This design was run with modified .lib files in place of the original ASAP7 PDK's. Gate delays, capacitances and power were changed (see the excerpt below), so these are not the results of the original ASAP7. The PDK's .lef, .gds and wire RC files are unchanged.

`src/rtl/loader_pkg.sv`:
```
// Shared constants for the boot-time program loader.
// State encoding, RAM handshake constants, default sizes.
package loader_pkg;

  localparam logic [2:0] HDR_HI  = 3'd0;
  localparam logic [2:0] HDR_LO  = 3'd1;
  localparam logic [2:0] COLLECT = 3'd2;
  localparam logic [2:0] WRITE   = 3'd3;
  localparam logic [2:0] CHECK   = 3'd4;
  localparam logic [2:0] DONE    = 3'd5;
  localparam logic [2:0] ERROR   = 3'd6;

  localparam logic [1:0] DL_WORD  = 2'b10;
  localparam logic       RW_WRITE = 1'b0;

  localparam int DEF_MAX_WORDS   = 128;
  localparam int DEF_MOC_TIMEOUT = 15;

endpackage

```
`src/rtl/program_loader_word_assembler.sv`:
```
// Big-endian word assembler: shifts accepted bytes into a 32-bit word.
// Ports: clk, reset, byte_valid, byte_in -> word, word_ready (4th byte).
module word_assembler (
  input  logic        clk,
  input  logic        reset,
  input  logic        byte_valid,
  input  logic [7:0]  byte_in,
  output logic [31:0] word,
  output logic        word_ready
);

  logic [31:0] word_q, word_d;
  logic [1:0]  cnt_q, cnt_d;

  always_comb begin
    word_d = word_q;
    cnt_d  = cnt_q;
    if (byte_valid) begin
      word_d = {word_q[23:0], byte_in};
      cnt_d  = cnt_q + 2'd1;
    end
  end

  always_ff @(posedge clk) begin
    if (reset) begin
      word_q <= '0;
      cnt_q  <= '0;
    end else begin
      word_q <= word_d;
      cnt_q  <= cnt_d;
    end
  end

  assign word       = word_q;
  assign word_ready = byte_valid && (cnt_q == 2'd3);

endmodule

```
`src/rtl/program_loader.sv`:
```
// Boot loader: byte stream -> 32-bit RAM writes via MOV/MOC, then
// releases cpu_reset. Ports: main_clk, reset, in_* stream, mem_* RAM,
// cpu_reset, load_done, load_error. LOADER_CHECKSUM_EN adds XOR trailer.
module program_loader
  import loader_pkg::*;
#(
  parameter int MAX_WORDS   = DEF_MAX_WORDS,
  parameter int MOC_TIMEOUT = DEF_MOC_TIMEOUT
) (
  input  logic        main_clk,
  input  logic        reset,
  input  logic [7:0]  in_data,
  input  logic        in_valid,
  output logic        in_ready,
  output logic        mem_mov,
  output logic        mem_rw,
  output logic        mem_sig,
  output logic [1:0]  mem_dl,
  output logic [8:0]  mem_address,
  output logic [31:0] mem_data,
  input  logic        mem_moc,
  output logic        cpu_reset,
  output logic        load_done,
  output logic        load_error
);

  localparam int TW = $clog2(MOC_TIMEOUT + 1);
  localparam logic [TW-1:0] TMO_LAST = TW'(MOC_TIMEOUT - 1);

`ifdef LOADER_CHECKSUM_EN
  localparam logic [2:0] LAST_ST = CHECK;
`else
  localparam logic [2:0] LAST_ST = DONE;
`endif

  logic [2:0]    state_q, state_d;
  logic [7:0]    len_hi_q, len_hi_d;
  logic [15:0]   len_q, len_d;
  logic [15:0]   wcnt_q, wcnt_d;
  logic [8:0]    addr_q, addr_d;
  logic [TW-1:0] tmo_q, tmo_d;
`ifdef LOADER_CHECKSUM_EN
  logic [7:0]    csum_q, csum_d;
`endif

  logic        accept;
  logic        pay_acc;
  logic        word_ready;
  logic [31:0] word;
  logic [15:0] len_in;

  assign in_ready = (state_q == HDR_HI) || (state_q == HDR_LO) ||
                    (state_q == COLLECT) || (state_q == CHECK);
  assign accept   = in_valid && in_ready;
  assign pay_acc  = accept && (state_q == COLLECT);
  assign len_in   = {len_hi_q, in_data};

  word_assembler u_asm (
    .clk       (main_clk),
    .reset     (reset),
    .byte_valid(pay_acc),
    .byte_in   (in_data),
    .word      (word),
    .word_ready(word_ready)
  );

  always_comb begin
    state_d  = state_q;
    len_hi_d = len_hi_q;
    len_d    = len_q;
    wcnt_d   = wcnt_q;
    addr_d   = addr_q;
    tmo_d    = tmo_q;
    case (state_q)
      HDR_HI: begin
        if (accept) begin
          len_hi_d = in_data;
          state_d  = HDR_LO;
        end
      end
      HDR_LO: begin
        if (accept) begin
          len_d = len_in;
          if (len_in > 16'(MAX_WORDS)) state_d = ERROR;
          else if (len_in == 16'd0)    state_d = LAST_ST;
          else                         state_d = COLLECT;
        end
      end
      COLLECT: begin
        if (word_ready) begin
          state_d = WRITE;
          tmo_d   = '0;
        end
      end
      WRITE: begin
        // moc accepted in any of the MOC_TIMEOUT write cycles
        if (mem_moc) begin
          addr_d = addr_q + 9'd4;
          wcnt_d = wcnt_q + 16'd1;
          tmo_d  = '0;
          if (wcnt_q + 16'd1 == len_q) state_d = LAST_ST;
          else                         state_d = COLLECT;
        end else if (tmo_q == TMO_LAST) begin
          state_d = ERROR;
        end else begin
          tmo_d = tmo_q + 1'b1;
        end
      end
`ifdef LOADER_CHECKSUM_EN
      CHECK: begin
        if (accept) state_d = (in_data == csum_q) ? DONE : ERROR;
      end
`endif
      DONE:    state_d = DONE;
      ERROR:   state_d = ERROR;
      default: state_d = ERROR;
    endcase
  end

`ifdef LOADER_CHECKSUM_EN
  always_comb begin
    csum_d = csum_q;
    if (pay_acc) csum_d = csum_q ^ in_data;
  end
`endif

  always_ff @(posedge main_clk) begin
    if (reset) begin
      state_q  <= HDR_HI;
      len_hi_q <= '0;
      len_q    <= '0;
      wcnt_q   <= '0;
      addr_q   <= '0;
      tmo_q    <= '0;
    end else begin
      state_q  <= state_d;
      len_hi_q <= len_hi_d;
      len_q    <= len_d;
      wcnt_q   <= wcnt_d;
      addr_q   <= addr_d;
      tmo_q    <= tmo_d;
    end
  end

`ifdef LOADER_CHECKSUM_EN
  always_ff @(posedge main_clk) begin
    if (reset) csum_q <= '0;
    else       csum_q <= csum_d;
  end
`endif

  assign mem_mov     = (state_q == WRITE);
  assign mem_rw      = RW_WRITE;
  assign mem_sig     = 1'b0;
  assign mem_dl      = DL_WORD;
  assign mem_address = addr_q;
  assign mem_data    = word;
  assign load_done   = (state_q == DONE);
  assign load_error  = (state_q == ERROR);
  assign cpu_reset   = (state_q != DONE);

endmodule

```
`config.mk`:
```
export PLATFORM = asap7
export DESIGN_NAME = program_loader
export DESIGN_NICKNAME = d
export VERILOG_FILES = /design/src/rtl/loader_pkg.sv /design/src/rtl/program_loader_word_assembler.sv /design/src/rtl/program_loader.sv
export SDC_FILE = /design/constraint.sdc
export NUM_CORES = 1
export LEC_CHECK = 0
export BC_NLDM_LIB_FILES = /design/modified/asap7sc7p5t_AO_RVT_FF_nldm_211120.lib /design/modified/asap7sc7p5t_INVBUF_RVT_FF_nldm_220122.lib /design/modified/asap7sc7p5t_OA_RVT_FF_nldm_211120.lib /design/modified/asap7sc7p5t_SIMPLE_RVT_FF_nldm_211120.lib /design/modified/asap7sc7p5t_SEQ_RVT_FF_nldm_220123.lib
export BUFFER_PORTS_ARGS = -buffer_cell BUFx2_ASAP7_75t_R
export CAP_MARGIN = 15
export CORE_MARGIN = 1
export CORE_UTILIZATION = 30
export CORNER = BC
export CTS_CLUSTER_DIAMETER = 50
export DETAILED_ROUTE_END_ITERATION = 6
export PLACE_DENSITY = 0.5
export SLEW_MARGIN = 30
export SYNTH_ARGS = -nofsm -noshare
export SYNTH_HDL_FRONTEND = slang
export SYNTH_SLANG_ARGS = --single-unit
```
`constraint.sdc`:
```
# times in ps, capacitances in fF
create_clock -name main_clk -period 388 [get_ports main_clk]
set_input_delay 0 -clock main_clk [delete_from_list [all_inputs] [get_ports main_clk]]
set_output_delay 0 -clock main_clk [all_outputs]
set_load 0.5 [all_outputs]
```
`asap7_excerpts/config.mk`:
```
# Some lines of asap7/config.mk
# A value set with ?= is a default, which the design's own settings replace.
export DONT_USE_CELLS          = *x1p*_ASAP7* *xp*_ASAP7*
export DONT_USE_CELLS          += SDF* ICG*
export MIN_ROUTING_LAYER       ?= M2
export MIN_CLK_ROUTING_LAYER   ?= M4
export MAX_ROUTING_LAYER       ?= M7
```
`asap7_excerpts/tech.lef`:
```
# Some lines of asap7/lef/asap7_tech_1x_201209.lef
LAYER M2
  TYPE ROUTING ;
  DIRECTION HORIZONTAL ;
  WIDTH 0.018 ;
  PITCH 0.045 0.036 ;
END M2
LAYER M3
  TYPE ROUTING ;
  DIRECTION VERTICAL ;
  PITCH 0.036 ;
  WIDTH 0.018 ;
END M3
LAYER M4
  TYPE ROUTING ;
  DIRECTION HORIZONTAL ;
  PITCH 0.048 ;
  WIDTH 0.024 ;
END M4
LAYER M5
  TYPE ROUTING ;
  DIRECTION VERTICAL ;
  PITCH 0.048 ;
  WIDTH 0.024 ;
END M5
LAYER M6
  TYPE ROUTING ;
  DIRECTION HORIZONTAL ;
  PITCH 0.064 ;
  WIDTH 0.032 ;
END M6
LAYER M7
  TYPE ROUTING ;
  DIRECTION VERTICAL ;
  PITCH 0.064 ;
  WIDTH 0.032 ;
  TYPE ROUTING ;
  DIRECTION VERTICAL ;
END M7
# Some lines of asap7/lef/asap7sc7p5t_28_R_1x_220121a.lef
SITE asap7sc7p5t
  CLASS CORE ;
  SIZE 0.054 BY 0.270 ;
END asap7sc7p5t
```
`asap7_excerpts/setRC.tcl`:
```
# Some lines of asap7/setRC.tcl
# Resistance in kohm and capacitance in fF, per um of wire. Final timing uses extracted values instead.
set_layer_rc -layer M2 -resistance 4.62311E-02 -capacitance 1.84542E-01
set_layer_rc -layer M3 -resistance 3.63251E-02 -capacitance 1.53955E-01
set_layer_rc -layer M4 -resistance 2.03083E-02 -capacitance 1.89434E-01
set_layer_rc -layer M5 -resistance 1.93005E-02 -capacitance 1.71593E-01
set_layer_rc -layer M6 -resistance 1.18619E-02 -capacitance 1.76146E-01
set_layer_rc -layer M7 -resistance 1.25311E-02 -capacitance 1.47030E-01
set_wire_rc -signal -resistance 3.23151E-02 -capacitance 1.73323E-01
set_wire_rc -clock -resistance 5.13971E-02 -capacitance 1.44549E-01
```
`asap7_excerpts/modified/cells.lib`:
```
/* Modified .lib (not the original ASAP7 values) */
/* Excerpt of the modified library that the flow read. It holds, for a selection of cell families,
   the type with the most instances after synthesis of run 1. It also covers part of the worst setup
   path after layout of run 1. Some of that path's arcs have their delay table, with only the index
   points near the path's slews and loads. Of an arc's conditions, only those that set its delay on
   the path are kept. Further tables are examples, with their first few index points only. All files
   have the units and conditions of the first. Everything else is left out. */
/* /design/modified/asap7sc7p5t_AO_RVT_FF_nldm_211120.lib (modified) */
library (asap7sc7p5t_AO_RVT_FF_nldm_211120) {
  delay_model : table_lookup;
  capacitive_load_unit (1,ff);
  leakage_power_unit : "1pW";
  time_unit : "1ps";
  voltage_unit : "1V";
  nom_voltage : 0.77;
  lu_table_template (delay_template_7x7_x1) {
    variable_1 : input_net_transition;
    variable_2 : total_output_net_capacitance;
  }
  cell (AO21x1_ASAP7_75t_R) {
    area : 0.08748;
    leakage_power () {
      value : 104.159;
    }
    pin (Y) {
      direction : output;
      function : "(A1 * A2) + (B)";
    }
    pin (A1) {
      direction : input;
      capacitance : 0.644808;
    }
    pin (A2) {
      direction : input;
      capacitance : 0.65954;
    }
    pin (B) {
      direction : input;
      capacitance : 0.659842;
    }
  }
  cell (AOI211x1_ASAP7_75t_R) {
    area : 0.17496;
    pin (Y) {
      direction : output;
      function : "(!A1 * !B * !C) + (!A2 * !B * !C)";
      timing () {
        related_pin : "A2";
        timing_sense : negative_unate;
        timing_type : combinational;
        cell_rise (delay_template_7x7_x1) {
          index_1 ("10, 20, 40");
          index_2 ("0.72, 1.44, 2.88");
          values ( \
            "10.9097, 13.9063, 19.7419", \
            "12.3067, 15.6017, 21.5915", \
            "14.1971, 17.897, 24.5706" \
          );
        }
      }
    }
    pin (A1) {
      direction : input;
      capacitance : 0.952401;
    }
    pin (A2) {
      direction : input;
      capacitance : 1.03688;
    }
    pin (B) {
      direction : input;
      capacitance : 1.01408;
    }
    pin (C) {
      direction : input;
      capacitance : 1.10207;
    }
  }
}
/* /design/modified/asap7sc7p5t_INVBUF_RVT_FF_nldm_220122.lib (modified) */
library (asap7sc7p5t_INVBUF_RVT_FF_nldm_211120) {
  lu_table_template (delay_template_7x7_x1) {
    variable_1 : input_net_transition;
    variable_2 : total_output_net_capacitance;
  }
  cell (BUFx2_ASAP7_75t_R) {
    area : 0.0729;
    leakage_power () {
      value : 169.608;
    }
    pin (Y) {
      direction : output;
      function : "A";
      timing () {
        related_pin : "A";
        timing_sense : positive_unate;
        timing_type : combinational;
        cell_rise (delay_template_7x7_x1) {
          index_1 ("10, 20");
          index_2 ("1.44, 2.88");
          values ( \
            "12.3625, 14.3464", \
            "14.7126, 16.6842" \
          );
        }
      }
    }
    pin (A) {
      direction : input;
      capacitance : 0.779007;
    }
  }
  cell (INVx1_ASAP7_75t_R) {
    area : 0.04374;
    leakage_power () {
      value : 56.426;
    }
    pin (Y) {
      direction : output;
      function : "!A";
      timing () {
        related_pin : "A";
        timing_sense : negative_unate;
        timing_type : combinational;
        cell_rise (delay_template_7x7_x1) {
          index_1 ("5, 10");
          index_2 ("0.72, 1.44, 2.88");
          values ( \
            "6.8984, 9.52142, 14.6577", \
            "8.86151, 11.755, 16.8682" \
          );
        }
      }
    }
    pin (A) {
      direction : input;
      capacitance : 0.60167;
    }
  }
}
/* /design/modified/asap7sc7p5t_OA_RVT_FF_nldm_211120.lib (modified) */
library (asap7sc7p5t_OA_RVT_FF_nldm_211120) {
  lu_table_template (delay_template_7x7_x1) {
    variable_1 : input_net_transition;
    variable_2 : total_output_net_capacitance;
  }
  power_lut_template (power_template_7x7_x1) {
    variable_1 : input_transition_time;
    variable_2 : total_output_net_capacitance;
  }
  cell (OA211x2_ASAP7_75t_R) {
    area : 0.11664;
    leakage_power () {
      value : 218.641;
    }
    pin (Y) {
      direction : output;
      function : "(A1 * B * C) + (A2 * B * C)";
      timing () {
        related_pin : "A1";
        timing_sense : positive_unate;
        timing_type : combinational;
        cell_rise (delay_template_7x7_x1) {
          index_1 ("5, 10, 20");
          index_2 ("1.44, 2.88, 5.76");
          values ( \
            "20.1334, 23.1332, 28.0879", \
            "21.6098, 24.5102, 29.4887", \
            "24.4526, 27.4233, 32.3831" \
          );
        }
      }
      internal_power () {
        related_pin : "C";
        when : "(!A1 * A2 * B)";
        rise_power (power_template_7x7_x1) {
          index_1 ("5, 10");
          index_2 ("1.44, 2.88");
          values ( \
            "0.246708, 0.253158", \
            "0.244421, 0.250652" \
          );
        }
      }
    }
    pin (A1) {
      direction : input;
      capacitance : 0.497873;
    }
    pin (A2) {
      direction : input;
      capacitance : 0.524785;
    }
    pin (B) {
      direction : input;
      capacitance : 0.402056;
    }
    pin (C) {
      direction : input;
      capacitance : 0.41148;
    }
  }
}
/* /design/modified/asap7sc7p5t_SIMPLE_RVT_FF_nldm_211120.lib (modified) */
library (asap7sc7p5t_SIMPLE_RVT_FF_nldm_250407) {
  lu_table_template (delay_template_7x7) {
    variable_1 : input_net_transition;
    variable_2 : total_output_net_capacitance;
  }
  power_lut_template (power_template_7x7) {
    variable_1 : input_transition_time;
    variable_2 : total_output_net_capacitance;
  }
  cell (AND3x1_ASAP7_75t_R) {
    area : 0.08748;
    cell_leakage_power : 136.058;
    leakage_power () {
      value : 136.058;
    }
    pin (Y) {
      direction : output;
      function : "(A * B * C)";
      timing () {
        related_pin : "A";
        timing_sense : positive_unate;
        timing_type : combinational;
        cell_rise (delay_template_7x7) {
          index_1 ("5, 10, 20");
          index_2 ("0.72, 1.44");
          values ( \
            "23.5706, 27.4014", \
            "25.4497, 29.2592", \
            "29.1745, 33.004" \
          );
        }
      }
    }
    pin (A) {
      direction : input;
      capacitance : 0.666388;
    }
    pin (B) {
      direction : input;
      capacitance : 0.624696;
    }
    pin (C) {
      direction : input;
      capacitance : 0.658325;
    }
  }
  cell (MAJx2_ASAP7_75t_R) {
    area : 0.13122;
    cell_leakage_power : 149.593;
    leakage_power () {
      value : 149.593;
    }
    pin (Y) {
      direction : output;
      function : "(A * B) + (A * C) + (B * C)";
      timing () {
        related_pin : "A";
        timing_sense : positive_unate;
        timing_type : combinational;
        cell_rise (delay_template_7x7) {
          index_1 ("5, 10");
          index_2 ("1.44, 2.88, 5.76");
          values ( \
            "23.779, 27.458, 33.7516", \
            "25.8457, 29.519, 35.7972" \
          );
        }
      }
    }
    pin (A) {
      direction : input;
      capacitance : 0.726098;
    }
    pin (B) {
      direction : input;
      capacitance : 1.37577;
    }
    pin (C) {
      direction : input;
      capacitance : 1.18477;
    }
  }
  cell (NAND2x1_ASAP7_75t_R) {
    area : 0.08748;
    cell_leakage_power : 119.757;
    leakage_power () {
      value : 119.757;
    }
    pin (Y) {
      direction : output;
      function : "(!A) + (!B)";
      timing () {
        related_pin : "A";
        timing_sense : negative_unate;
        timing_type : combinational;
        cell_rise (delay_template_7x7) {
          index_1 ("5, 10, 20");
          index_2 ("0.72, 1.44");
          values ( \
            "6.9019, 8.68391", \
            "8.36064, 10.1533", \
            "10.9419, 13.0749" \
          );
        }
      }
      internal_power () {
        related_pin : "B";
        rise_power (power_template_7x7) {
          index_1 ("5, 10, 20");
          index_2 ("0.72, 1.44, 2.88");
          values ( \
            "0.463596, 0.50686, 0.546446", \
            "0.422827, 0.460363, 0.504023", \
            "0.408414, 0.430869, 0.460995" \
          );
        }
      }
    }
    pin (A) {
      direction : input;
      capacitance : 1.26241;
    }
    pin (B) {
      direction : input;
      capacitance : 1.26424;
    }
  }
  cell (NOR2x1_ASAP7_75t_R) {
    area : 0.08748;
    cell_leakage_power : 56.8824;
    leakage_power () {
      value : 56.8824;
    }
    pin (Y) {
      direction : output;
      function : "(!A * !B)";
      timing () {
        related_pin : "A";
        timing_sense : negative_unate;
        timing_type : combinational;
        cell_rise (delay_template_7x7) {
          index_1 ("5, 10, 20");
          index_2 ("0.72, 1.44, 2.88");
          values ( \
            "6.52121, 8.33682, 11.8879", \
            "7.69256, 9.56612, 13.135", \
            "9.20163, 11.4354, 15.401" \
          );
        }
      }
    }
    pin (A) {
      direction : input;
      capacitance : 1.22017;
    }
    pin (B) {
      direction : input;
      capacitance : 1.23669;
    }
  }
  cell (OR2x2_ASAP7_75t_R) {
    area : 0.08748;
    cell_leakage_power : 233.89;
    leakage_power () {
      value : 233.89;
    }
    pin (Y) {
      direction : output;
      function : "(A) + (B)";
    }
    pin (A) {
      direction : input;
      capacitance : 0.648754;
    }
    pin (B) {
      direction : input;
      capacitance : 0.646407;
    }
  }
  cell (OR4x1_ASAP7_75t_R) {
    area : 0.10206;
    pin (Y) {
      direction : output;
      function : "(A) + (B) + (C) + (D)";
      timing () {
        related_pin : "B";
        timing_sense : positive_unate;
        timing_type : combinational;
        cell_fall (delay_template_7x7) {
          index_1 ("10, 20");
          index_2 ("1.44, 2.88");
          values ( \
            "33.0736, 38.7148", \
            "35.6334, 41.2772" \
          );
        }
      }
    }
    pin (A) {
      direction : input;
      capacitance : 0.742331;
    }
    pin (B) {
      direction : input;
      capacitance : 0.693419;
    }
    pin (C) {
      direction : input;
      capacitance : 0.691937;
    }
    pin (D) {
      direction : input;
      capacitance : 0.712401;
    }
  }
  cell (OR5x1_ASAP7_75t_R) {
    area : 0.11664;
    pin (Y) {
      direction : output;
      function : "(A) + (B) + (C) + (D) + (E)";
      timing () {
        related_pin : "B";
        timing_sense : positive_unate;
        timing_type : combinational;
        cell_fall (delay_template_7x7) {
          index_1 ("20, 40, 80");
          index_2 ("1.44, 2.88, 5.76");
          values ( \
            "40.5823, 46.7501, 56.9628", \
            "45.4981, 51.716, 61.9592", \
            "53.0562, 59.4476, 69.9106" \
          );
        }
      }
    }
    pin (A) {
      direction : input;
      capacitance : 0.641094;
    }
    pin (B) {
      direction : input;
      capacitance : 0.5904;
    }
    pin (C) {
      direction : input;
      capacitance : 0.588136;
    }
    pin (D) {
      direction : input;
      capacitance : 0.588594;
    }
    pin (E) {
      direction : input;
      capacitance : 0.634663;
    }
  }
  cell (TIEHIx1_ASAP7_75t_R) {
    area : 0.04374;
    cell_leakage_power : 1.15889;
    leakage_power () {
      value : 1.15889;
    }
    pin (H) {
      direction : output;
      function : "1";
    }
  }
  cell (XNOR2x1_ASAP7_75t_R) {
    area : 0.17496;
    pin (Y) {
      direction : output;
      function : "(A * B) + (!A * !B)";
      timing () {
        related_pin : "A";
        timing_sense : positive_unate;
        timing_type : combinational;
        when : "B";
        cell_fall (delay_template_7x7) {
          index_1 ("20, 40");
          index_2 ("0.72, 1.44");
          values ( \
            "25.6378, 28.1133", \
            "31.4603, 33.9969" \
          );
        }
      }
    }
    pin (A) {
      direction : input;
      capacitance : 1.95022;
    }
    pin (B) {
      direction : input;
      capacitance : 1.97112;
    }
  }
  cell (XOR2x2_ASAP7_75t_R) {
    area : 0.16038;
    cell_leakage_power : 209.768;
    leakage_power () {
      value : 209.768;
    }
    pin (Y) {
      direction : output;
      function : "(A * !B) + (!A * B)";
    }
    pin (A) {
      direction : input;
      capacitance : 1.15516;
    }
    pin (B) {
      direction : input;
      capacitance : 1.25482;
    }
  }
}
/* /design/modified/asap7sc7p5t_SEQ_RVT_FF_nldm_220123.lib (modified) */
library (asap7sc7p5t_SEQ_RVT_FF_nldm_220123) {
  lu_table_template (delay_template_7x7) {
    variable_1 : input_net_transition;
    variable_2 : total_output_net_capacitance;
  }
  power_lut_template (passive_power_template_7x1) {
    variable_1 : input_transition_time;
  }
  cell (DFFHQNx1_ASAP7_75t_R) {
    area : 0.2916;
    leakage_power () {
      value : 209.47;
    }
    pin (QN) {
      direction : output;
      function : "IQN";
      timing () {
        related_pin : "CLK";
        timing_sense : non_unate;
        timing_type : rising_edge;
        cell_fall (delay_template_7x7) {
          index_1 ("20, 40");
          index_2 ("5.76, 11.52");
          values ( \
            "62.3202, 79.1844", \
            "66.7886, 83.641" \
          );
        }
      }
    }
    pin (CLK) {
      direction : input;
      capacitance : 0.662953;
      internal_power () {
        when : "(!D * !QN)";
        fall_power (passive_power_template_7x1) {
          index_1 ("5, 10");
          values ( \
            "0.766435, 0.760248" \
          );
        }
      }
    }
    pin (D) {
      direction : input;
      capacitance : 0.789114;
    }
    ff (IQN,IQNN) {
      clocked_on : "CLK";
      next_state : "!D";
    }
  }
}
```
# results with the modified .lib
# After elaboration in Yosys (flattened, before gate mapping)
# Index checks and enable logic that the tools add are counted.
[word_totals]
elab_cells = 55
register_bits = 90
out_inout_bits = 50
[classes]
order_cmp = 1
addsub = 4
eq_ne = 15
reduce_logical = 14
muxes = 13
[op_table]
columns = ["op", "n"]
rows = [
  ["$mux W3", 8],
  ["$add A16 B1 Y16 const B", 1],
  ["$eq A16 B16 Y1", 1],
  ["$gt A16 B8 Y1 const B", 1],
  ["$logic_not A16 Y1", 1],
  ["$pmux W3 S5", 1],
  ["$mux W4", 3],
  ["$add A9 B3 Y9 const B", 1],
  ["$eq A3 B3 Y1 const B", 3],
  ["$pmux W4 S2", 1],
  ["$eq A3 B2 Y1 const B", 2],
  ["$ne A3 B3 Y1 const B", 2],
  ["$reduce_and A2 Y1", 3],
  ["$add A4 B1 Y4 const B", 1],
  ["$eq A4 B4 Y1 const B", 1],
  ["$ne A2 B2 Y1 const B", 2],
  ["$reduce_and A4 Y1", 1],
  ["$eq A3 B1 Y1 const B", 1],
  ["$logic_and A1 B1 Y1", 3],
  ["$logic_not A3 Y1", 1],
  ["$logic_or A1 B1 Y1", 3],
  ["$ne A3 B1 Y1 const B", 1],
  ["$reduce_and A3 Y1", 1],
  ["$add A2 B1 Y2 const B", 1],
  ["3 further kinds", 3],
]

# Longest topological paths before layout
# Gate-level depths: netlist of run 1.
[logic_depth]
ltp_word = 9
ltp_mapped = 8

# Hierarchy
# Synthesis of run 1 repeated with hierarchy kept, for this count alone.
[hier_totals]
cells_unflattened = 484
hier_area_um2 = 62.679
[by_module_without_submodules]
columns = ["mod", "instances", "seq_area_each_um2", "area_each_um2", "cells_per_inst"]
rows = [
  ["program_loader", 1, 15.746, 42.442, 328],
  ["word_assembler", 1, 9.914, 20.237, 156],
]

# Worst setup path before layout of run 1
# No wires, ideal clock.
[synth_path]
kind = "reg-to-reg"
startpoint = "register wcnt_q[1]"
endpoint = "register state_q[0]"
setup_time_ps = 14.5
period_less_slack_ps = 327.5
arrival_time_ps = 312.9
path_stages_with_launch = 9
path_slack_ps = 60.5
required_time_ps = 373.5
path_cell_list = "DFFHQNx1 > OR5x1 > BUFx3 > OR3x2 > OR4x1 > XNOR2x1 > OR5x1 > OR4x1 > AOI221x1"
[synth_via]
elab_chain_cells = 5
[synth_lines]
columns = ["item", "line_no", "rtl"]
rows = [
  ["from (decl)", "program_loader.sv:39", "logic [15:0] wcnt_q, wcnt_d;"],
  ["from (signal assigned)", "program_loader.sv:139", "wcnt_q <= wcnt_d;"],
  ["$add A16 B1 Y16", "program_loader.sv:101", "if (wcnt_q + 16'd1 == len_q) state_d = LAST_ST;"],
  ["$eq A16 B16 Y1", "program_loader.sv:101", ""],
  ["$mux W3", "program_loader.sv:101", ""],
  ["$mux W3", "program_loader.sv:97", "if (mem_moc) begin"],
  ["$pmux W3 S5", "program_loader.sv:74", "case (state_q)"],
  ["to (signal assigned)", "program_loader.sv:136", "state_q <= state_d;"],
  ["to (decl)", "program_loader.sv:36", "logic [2:0] state_q, state_d;"],
]
# Every way passes these cells.
# A chain may end at the register's enable or synchronous reset.

# Worst setup path in the final report of run 1
[layout_path]
startpoint = "register wcnt_q[1]"
endpoint = "register state_q[2]"
# The elaborated chain is that of the path after synthesis.

# Cells and area after synthesis of run 1, for the excerpt's cell types
[synth_cell_usage]
columns = ["cell", "n", "area_um2"]
rows = [
  ["DFFHQNx1", 88, 25.661],
  ["INVx1", 68, 2.974],
  ["OA211x2", 64, 7.465],
  ["NAND2x1", 63, 5.511],
  ["BUFx2", 30, 2.187],
  ["AND3x1", 23, 2.012],
  ["OR2x2", 23, 2.012],
  ["XOR2x2", 17, 2.726],
  ["OR4x1", 12, 1.225],
  ["NOR2x1", 11, 0.962],
  ["AO21x1", 6, 0.525],
  ["OR5x1", 4, 0.467],
  ["AOI211x1", 2, 0.350],
  ["XNOR2x1", 2, 0.350],
  ["MAJx2", 1, 0.131],
  ["TIEHIx1", 1, 0.044],
  ["types not in the excerpt (17)", 71, 7.990],
  ["total", 486, 62.592],
]

# Cell delays on the worst setup path of the routed design of run 1
# Extracted parasitics: loads include the wires, and delays are computed at the effective capacitance, not at the whole load.
[layout_launch]
kind = "reg-to-reg"
launch_clk_at_ps = 45.4
[layout_path_arcs]
columns = ["cell", "pins", "edge_in_out", "input_wire_delay_ps", "input_slew_ps", "fanout", "output_load_fF", "arc_delay_ps"]
rows = [
  ["DFFHQNx1", "CLK->QN", "rise->fall", 0.0, 20.9, 7, 6.40, 64.0],
  ["OR5x1", "B->Y", "fall->fall", 0.8, 48.7, 2, 2.18, 50.2],
  ["OR3x2", "C->Y", "fall->fall", 0.3, 24.2, 5, 5.02, 40.7],
  ["OR4x1", "D->Y", "fall->fall", 0.5, 25.5, 3, 3.86, 46.3],
  ["XNOR2x1", "A->Y", "fall->fall", 0.5, 33.1, 1, 0.81, 29.7],
  ["OR5x1", "A->Y", "fall->fall", 0.1, 16.2, 2, 1.60, 37.3],
  ["OR4x1", "B->Y", "fall->fall", 0.1, 19.5, 2, 2.25, 38.6],
  ["AOI211x1", "A2->Y", "fall->rise", 0.2, 21.8, 1, 1.02, 13.9],
  ["BUFx2", "A->Y", "rise->rise", 0.1, 20.0, 1, 0.98, 14.1],
]
[layout_path_end]
arrival_time_ps = 382.8
required_time_ps = 425.1
path_slack_ps = 42.3

# results with the modified .lib
==> flow_summary_export.csv, run 1 <==
group,metric,value,unit
finish,nFillCells,1026,
die,fp.dieH,16.44,µm
die,core_area,206.3,µm²
die,start_util,30.34,%
finish,layout_commonest_cell,"BUFx2",
die,placementRows,53,
global_routing,grt_pass1_vias,4093,
synthesis,yosys_register_bits,88,
routing,routed_wl,1.271,mm
sta,layout_worst_path_cycle_share,89.11,%
sta,slew_headroom,55.46,%
critical_path,timing.rr.start,"wcnt_q[1]$_SDFFE_PP0P_",
finish,area_growth,17.14,%
critical_path,worstSetupStartpoint,"wcnt_q[1]$_SDFFE_PP0P_",
critical_path,cp_max_fo,7,
clock_tree,postCtsSetupBuffers,0,
clock_tree,root_buffer,"BUFx4",
routing,vias_per_cell,6.374,
synthesis,syn_inst,486,
routing,dr.pass1.iters,3,
place,routabilityCongestion,0.5408,
critical_path,reg2reg_to,"state_q[2]$_SDFFE_PP0P_",
routing,drt-initial-drc-count,116,
clock_tree,cts-hold-fix-buffers,39,
synthesis,ys_types,33,
clock_tree,clock_latency,46,ps
die,die_x,16.44,µm
routing,antenna_left,0,
global_routing,grt_start_max_net_pins,46,
critical_path,start_kind,"flop",
flow_run,max-cap-violations,0,
critical_path,required,425,ps
synthesis,postSynthAreaPerCell,0.1288,µm²
sta,rsz0062_at_grt,"no",
synthesis,synth-seq-area-share,41.00,%
clock_tree,path_clk_slew,21,ps
clock_tree,htreeDepth,3,
critical_path,endpoint_kind,"flop",
finish,antenna_cells,0,
finish,drive_gt1_share,44.10,%
sta,tightest_slew,142.5,ps
sta,hold_violations,0,
critical_path,critical_path_class,"flop to flop",
critical_path,crit_path_max_incr_delay,64,ps
power,p_total,1.319,mW
clock_tree,cts.sinks,88,
finish,nets,583,
critical_path,cp.arrival,383,ps
sta,finalSetupViolations,0,
sta,slew_violations,0,
routing,vias,4347,
sta,setup_tns,0,ps
global_routing,grt-ovfl-total,0,
min_path,hold_path_class,"input pin to flop",
clock_tree,cts_made_buffers,9,
place,dp_hpwl,918.3,µm
critical_path,endpoint,"state_q[2]$_SDFFE_PP0P_",
power,ir_drop,3.450,mV
clock_tree,tritoncts,"built",
critical_path,r2r_cells,8,
synthesis,synth.cell_area,62.59,µm²
global_routing,grt_pass1_wl,2.033,mm
critical_path,slowest_stage,"DFFHQNx1",
routing,wl_per_cell,1.864,µm
sta,fin_crit,345.7,ps
sta,fin_skew,3.439,ps
clock_tree,cts_resized,0,
clock_tree,clockBufferDepth,2,
die,pin_count,62,
critical_path,rrSetupSlack,42,ps
global_routing,grt_use_total,5.984,%
power,powerDensity,17990,mW/mm²
status,status,"completed",
die,die_area,270.4,µm²
place,portBuffers,55,
sta,max_freq,2.892,GHz
synthesis,yosys_warnings,1,
routing,drc,0,
finish,mostFrequentLayoutCells,"94 x BUFx2, 88 x DFFHQNx1, 67 x INVx1",
power,p_leak,80.95,nW
critical_path,cp_cell_sequence,"OR5x1, OR3x2, OR4x1, XNOR2x1, OR5x1, OR4x1, AOI211x1, BUFx2",
worst min path at each step:
stage | start | end | slack, ps | depth (start not counted)
3_3_place_gp | reset | state_q[2]$_SDFFE_PP0P_ | 16 | 2
4_1_cts | in_data[0] | len_hi_q[0]$_SDFFE_PP0P_ | 5 | 5
6_report | in_data[0] | len_hi_q[0]$_SDFFE_PP0P_ | 6 | 5
3_5_place_dp | reset | state_q[2]$_SDFFE_PP0P_ | 16 | 2
5_1_grt | in_data[0] | len_hi_q[0]$_SDFFE_PP0P_ | 5 | 5
2_1_floorplan | reset | state_q[2]$_SDFFE_PP0P_ | -5 | 1
routing by layer:
metal | track usage (%) | routed length [µm] | up-vias
M7 | 0 | 0 | -
M6 | 0 | 0 | 0
M5 | 1.877 | 40 | 0
M4 | 2.134 | 75 | 42
M3 | 11.89 | 627 | 165
M2 | 13.34 | 528 | 2362
M1 | - | - | 1778
Yosys cell counts, drive strengths merged:
master / number / area [µm²]
NAND2: 63 / 5.511
AOI211: 2 / 0.3499
AO221: 1 / 0.1458
INV: 68 / 2.974
AO32: 2 / 0.2333
OA211: 64 / 7.465
DFFHQN: 88 / 25.66
XNOR2: 14 / 2.274
OR3: 21 / 1.852
MAJ: 1 / 0.1312
AO21: 6 / 0.5249
XOR2: 17 / 2.726
OA21: 4 / 0.4082
OR4: 12 / 1.225
OR5: 4 / 0.4666
AOI21: 1 / 0.1166
NAND3: 1 / 0.1604
AND2: 13 / 1.137
NOR3: 2 / 0.3208
NOR2: 11 / 0.9623
AND4: 2 / 0.2041
BUF: 31 / 2.274
AO22: 1 / 0.1312
OAI21: 6 / 0.6998
AOI221: 2 / 0.4082
TIELO: 1 / 0.04374
TIEHI: 1 / 0.04374
OR2: 23 / 2.012
AND3: 23 / 2.012
AND5: 1 / 0.1166
flip-flops by register name (all words and copies together) (netlist names):
signal,cells
tmo_q,4
u_asm.word,32
len_q,16
mem_address,7
len_hi_q,8
state_q,3
u_asm.cnt_q,2
wcnt_q,16
cell type report:
type | instances | area [µm²] | area share [%]
inverter | 68 | 2.989 | 4.076
tie | 6 | 0.2624 | 0.3579
clock inverter | 5 | 0.9769 | 1.332
timing repair buffer | 101 | 7.465 | 10.18
clock buffer | 11 | 1.268 | 1.730
sequential | 88 | 25.66 | 35.00
multi-input combinational | 297 | 31.61 | 43.11
tap | 106 | 3.091 | 4.216
critical path: cells and delay by family, from the launching register on:
kind,cells,cell delay (ps)
buf+inv,1,14
flops,1,64
xor+xnor,1,30
compound gates,1,14
simple gates,5,213
logic make-up after synthesis:
group | synth area share (%)
buf+inv | 8.386
other cells | 0.1398
xor+xnor | 7.990
compound gates | 16.75
flops | 41.00
fa+ha+maj | 0.2096
simple gates | 25.53
metrics by stage:
step	area, µm²	utilization, %	worst slack, ps	hold WS [ps]	cells
after floorplan	62.77	-	60.52	-5.305	490
after detailed placement	68.23	33.07	56.93	16.15	627
after CTS	73.32	35.54	44.39	4.930	682
final	73.32	35.54	42.26	6.195	682
after global placement	68.23	33.07	60.17	16.07	627
after global routing	73.32	35.54	37.00	5.133	682
power by group:
part,switching (mW),internal (mW),leakage (nW)
sequential,0.0593,0.478,20.0
combinational,0.185,0.298,58.0
clock,0.159,0.140,2.88
total,0.403,0.916,80.9
Note: power is estimated with default switching activity, not from simulation.
==> run 2, diff against run 1 <==
Settings changed: BUFFER_PORTS_ARGS -buffer_cell BUFx2_ASAP7_75t_R to not set, DONT_BUFFER_PORTS set to 1, PLACE_DENSITY 0.5 to 0.47, SKIP_CTS_REPAIR_TIMING set to 1.
# results with the modified .lib
==> flow_summary_export.csv, run 2 (synthesized netlist as in run 1, its figures left out) <==
group,metric,value,unit
sta,fin_crit,345.0,ps
routing,routed_wl,1.297,mm
power,pwr-share-comb,35.7,%
global_routing,grt_pass1_vias,3532,
critical_path,reg2reg_to,"state_q[0]$_SDFFE_PP0P_",
power,pwr-share-seq,42.2,%
power,switching_share,30.69,%
die,fp.dieH,16.44,µm
die,core_area,206.3,µm²
critical_path,endpoint_kind,"flop",
global_routing,grt-ovfl-total,0,
critical_path,r2r_cells,8,
clock_tree,cts_made_buffers,9,
place,dp_hpwl,891.6,µm
place,post-place-ws,57.83,ps
status,status,"completed",
critical_path,cp_max_fo,8,
global_routing,grt_use_total,5.631,%
clock_tree,clockBufferDepth,2,
routing,wl_per_cell,2.008,µm
min_path,hold_path_class,"input pin to flop",
critical_path,critical_path_class,"flop to flop",
finish,largest_register_ffs,32,
power,internal_power,0.8765,mW
sta,fin_ws,43.04,ps
min_path,min_to,"state_q[2]$_SDFFE_PP0P_",
sta,setup_tns,0,ps
place,routabilityCongestion,0.5410,
clock_tree,path_clk_slew,21,ps
routing,drt-initial-drc-count,113,
die,die_x,16.44,µm
power,ir_drop,3.790,mV
finish,antenna_cells,0,
power,p_leak,76.36,nW
finish,nets,548,
clock_tree,htreeDepth,3,
routing,wl_m2,561,µm
sta,slew_headroom,54.90,%
power,p_switching,0.3882,mW
finish,layout_commonest_cell,"DFFHQNx1",
clock_tree,root_buffer,"BUFx4",
sta,rsz0062_at_grt,"no",
routing,wl_m3,610,µm
die,pin_count,62,
routing,vias_per_cell,6.449,
routing,drc,0,
min_path,hold_path_startpoint,"in_data[7]",
sta,tightest_slew,144.3,ps
finish,drive_gt1_share,40.19,%
die,start_util,30.34,%
critical_path,required,425,ps
critical_path,start_kind,"flop",
power,powerDensity,17900,mW/mm²
clock_tree,tritoncts,"built",
routing,dr.pass1.iters,3,
routing,vias,4166,
critical_path,cp.arrival,382,ps
die,die_area,270.4,µm²
critical_path,timing.rr.start,"wcnt_q[0]$_SDFFE_PP0P_",
global_routing,grt_pass1_wl,1.884,mm
clock_tree,cts.sinks,88,
finish,area_growth,12.86,%
power,clkPwrFrac,22.1,%
routing,antenna_left,0,
sta,fin_skew,3.552,ps
min_path,hold_depth,6,
place,portBuffers,0,
flow_run,max-cap-violations,0,
finish,mostFrequentLayoutCells,"88 x DFFHQNx1, 68 x INVx1, 64 x OA211x2",
sta,max_freq,2.899,GHz
clock_tree,clock_latency,45,ps
die,placementRows,53,
sta,hold_violations,0,
critical_path,rrSetupSlack,43,ps
sta,layout_worst_path_cycle_share,88.91,%
sta,slew_violations,0,
global_routing,grt_start_max_net_pins,48,
routing,dr_wl_m4,85,µm
sta,finalSetupViolations,0,
run 2: cell types whose count changed in the layout (fill, tap and decap cells not counted), moves of 2 or more:
cell | before | now
CKINVDCx6p67 | 0 | 2
BUFx2 | 94 | 58
CKINVDCx8 | 2 | 0
BUFx8 | 2 | 0
INVx6 | 2 | 0
run 2: how the worst max path moves through the flow:
stage | startpoint | endpoint | slack, ps | cells past startpoint
after floorplan | wcnt_q[1]$_SDFFE_PP0P_ | state_q[0]$_SDFFE_PP0P_ | 61 | 8
after global placement | wcnt_q[1]$_SDFFE_PP0P_ | state_q[0]$_SDFFE_PP0P_ | 60 | 7
after detailed placement | wcnt_q[1]$_SDFFE_PP0P_ | state_q[0]$_SDFFE_PP0P_ | 58 | 7
after CTS | wcnt_q[1]$_SDFFE_PP0P_ | state_q[0]$_SDFFE_PP0P_ | 53 | 7
after global routing | wcnt_q[1]$_SDFFE_PP0P_ | state_q[0]$_SDFFE_PP0P_ | 35 | 8
final | wcnt_q[0]$_SDFFE_PP0P_ | state_q[0]$_SDFFE_PP0P_ | 43 | 8
run 2: power groups by stage:
stage / clock network [mW] / registers (mW) / logic [mW]
2_1_floorplan: 0 / 0.542 / 0.385
3_3_place_gp: 0 / 0.550 / 0.411
3_5_place_dp: 0 / 0.550 / 0.412
4_1_cts: 0.283 / 0.534 / 0.413
5_1_grt: 0.294 / 0.539 / 0.474
6_report: 0.279 / 0.534 / 0.452
run 2: metal layers:
layer	GRT usage [%]	part of all wire [%]	vias up
M1	-	-	1706
M2	13.20	43	2268
M3	9.957	47	147
M4	3.031	6.6	45
M6	0	0	0
M5	1.633	3.2	0
M7	0	0	-
run 2: through the flow:
stage	instance area, µm²	instances	total power, mW	hold WS [ps]	utilization [%]
floorplan	62.77	490	0.9266	-5.305	-
global placement	64.31	573	0.9612	-3.257	31.17
detailed placement	64.31	573	0.9620	-2.925	31.17
CTS	66.41	588	1.231	-55.84	32.19
global route	70.64	646	1.306	0.009687	34.24
finish	70.64	646	1.265	0.6123	34.24
run 2: final cells by class:
class,instances,area (µm²)
fillers,1024,135.7
multi-input cells,297,31.61
flip-flops and latches,88,25.66
repair buffers,66,4.928
well taps,106,3.091
inverters,68,2.989
clock buffers,10,1.152
clock inverters,5,0.9477
tie cells,6,0.2624
run 2: worst max-delay path, stage by stage, from the launching register on:
cell	delay (ps)
DFFHQNx1	65
OR5x1	49
OR3x2	41
OR4x1	46
XNOR2x1	30
OR5x1	37
OR4x1	38
AOI221x1	15
BUFx2	13
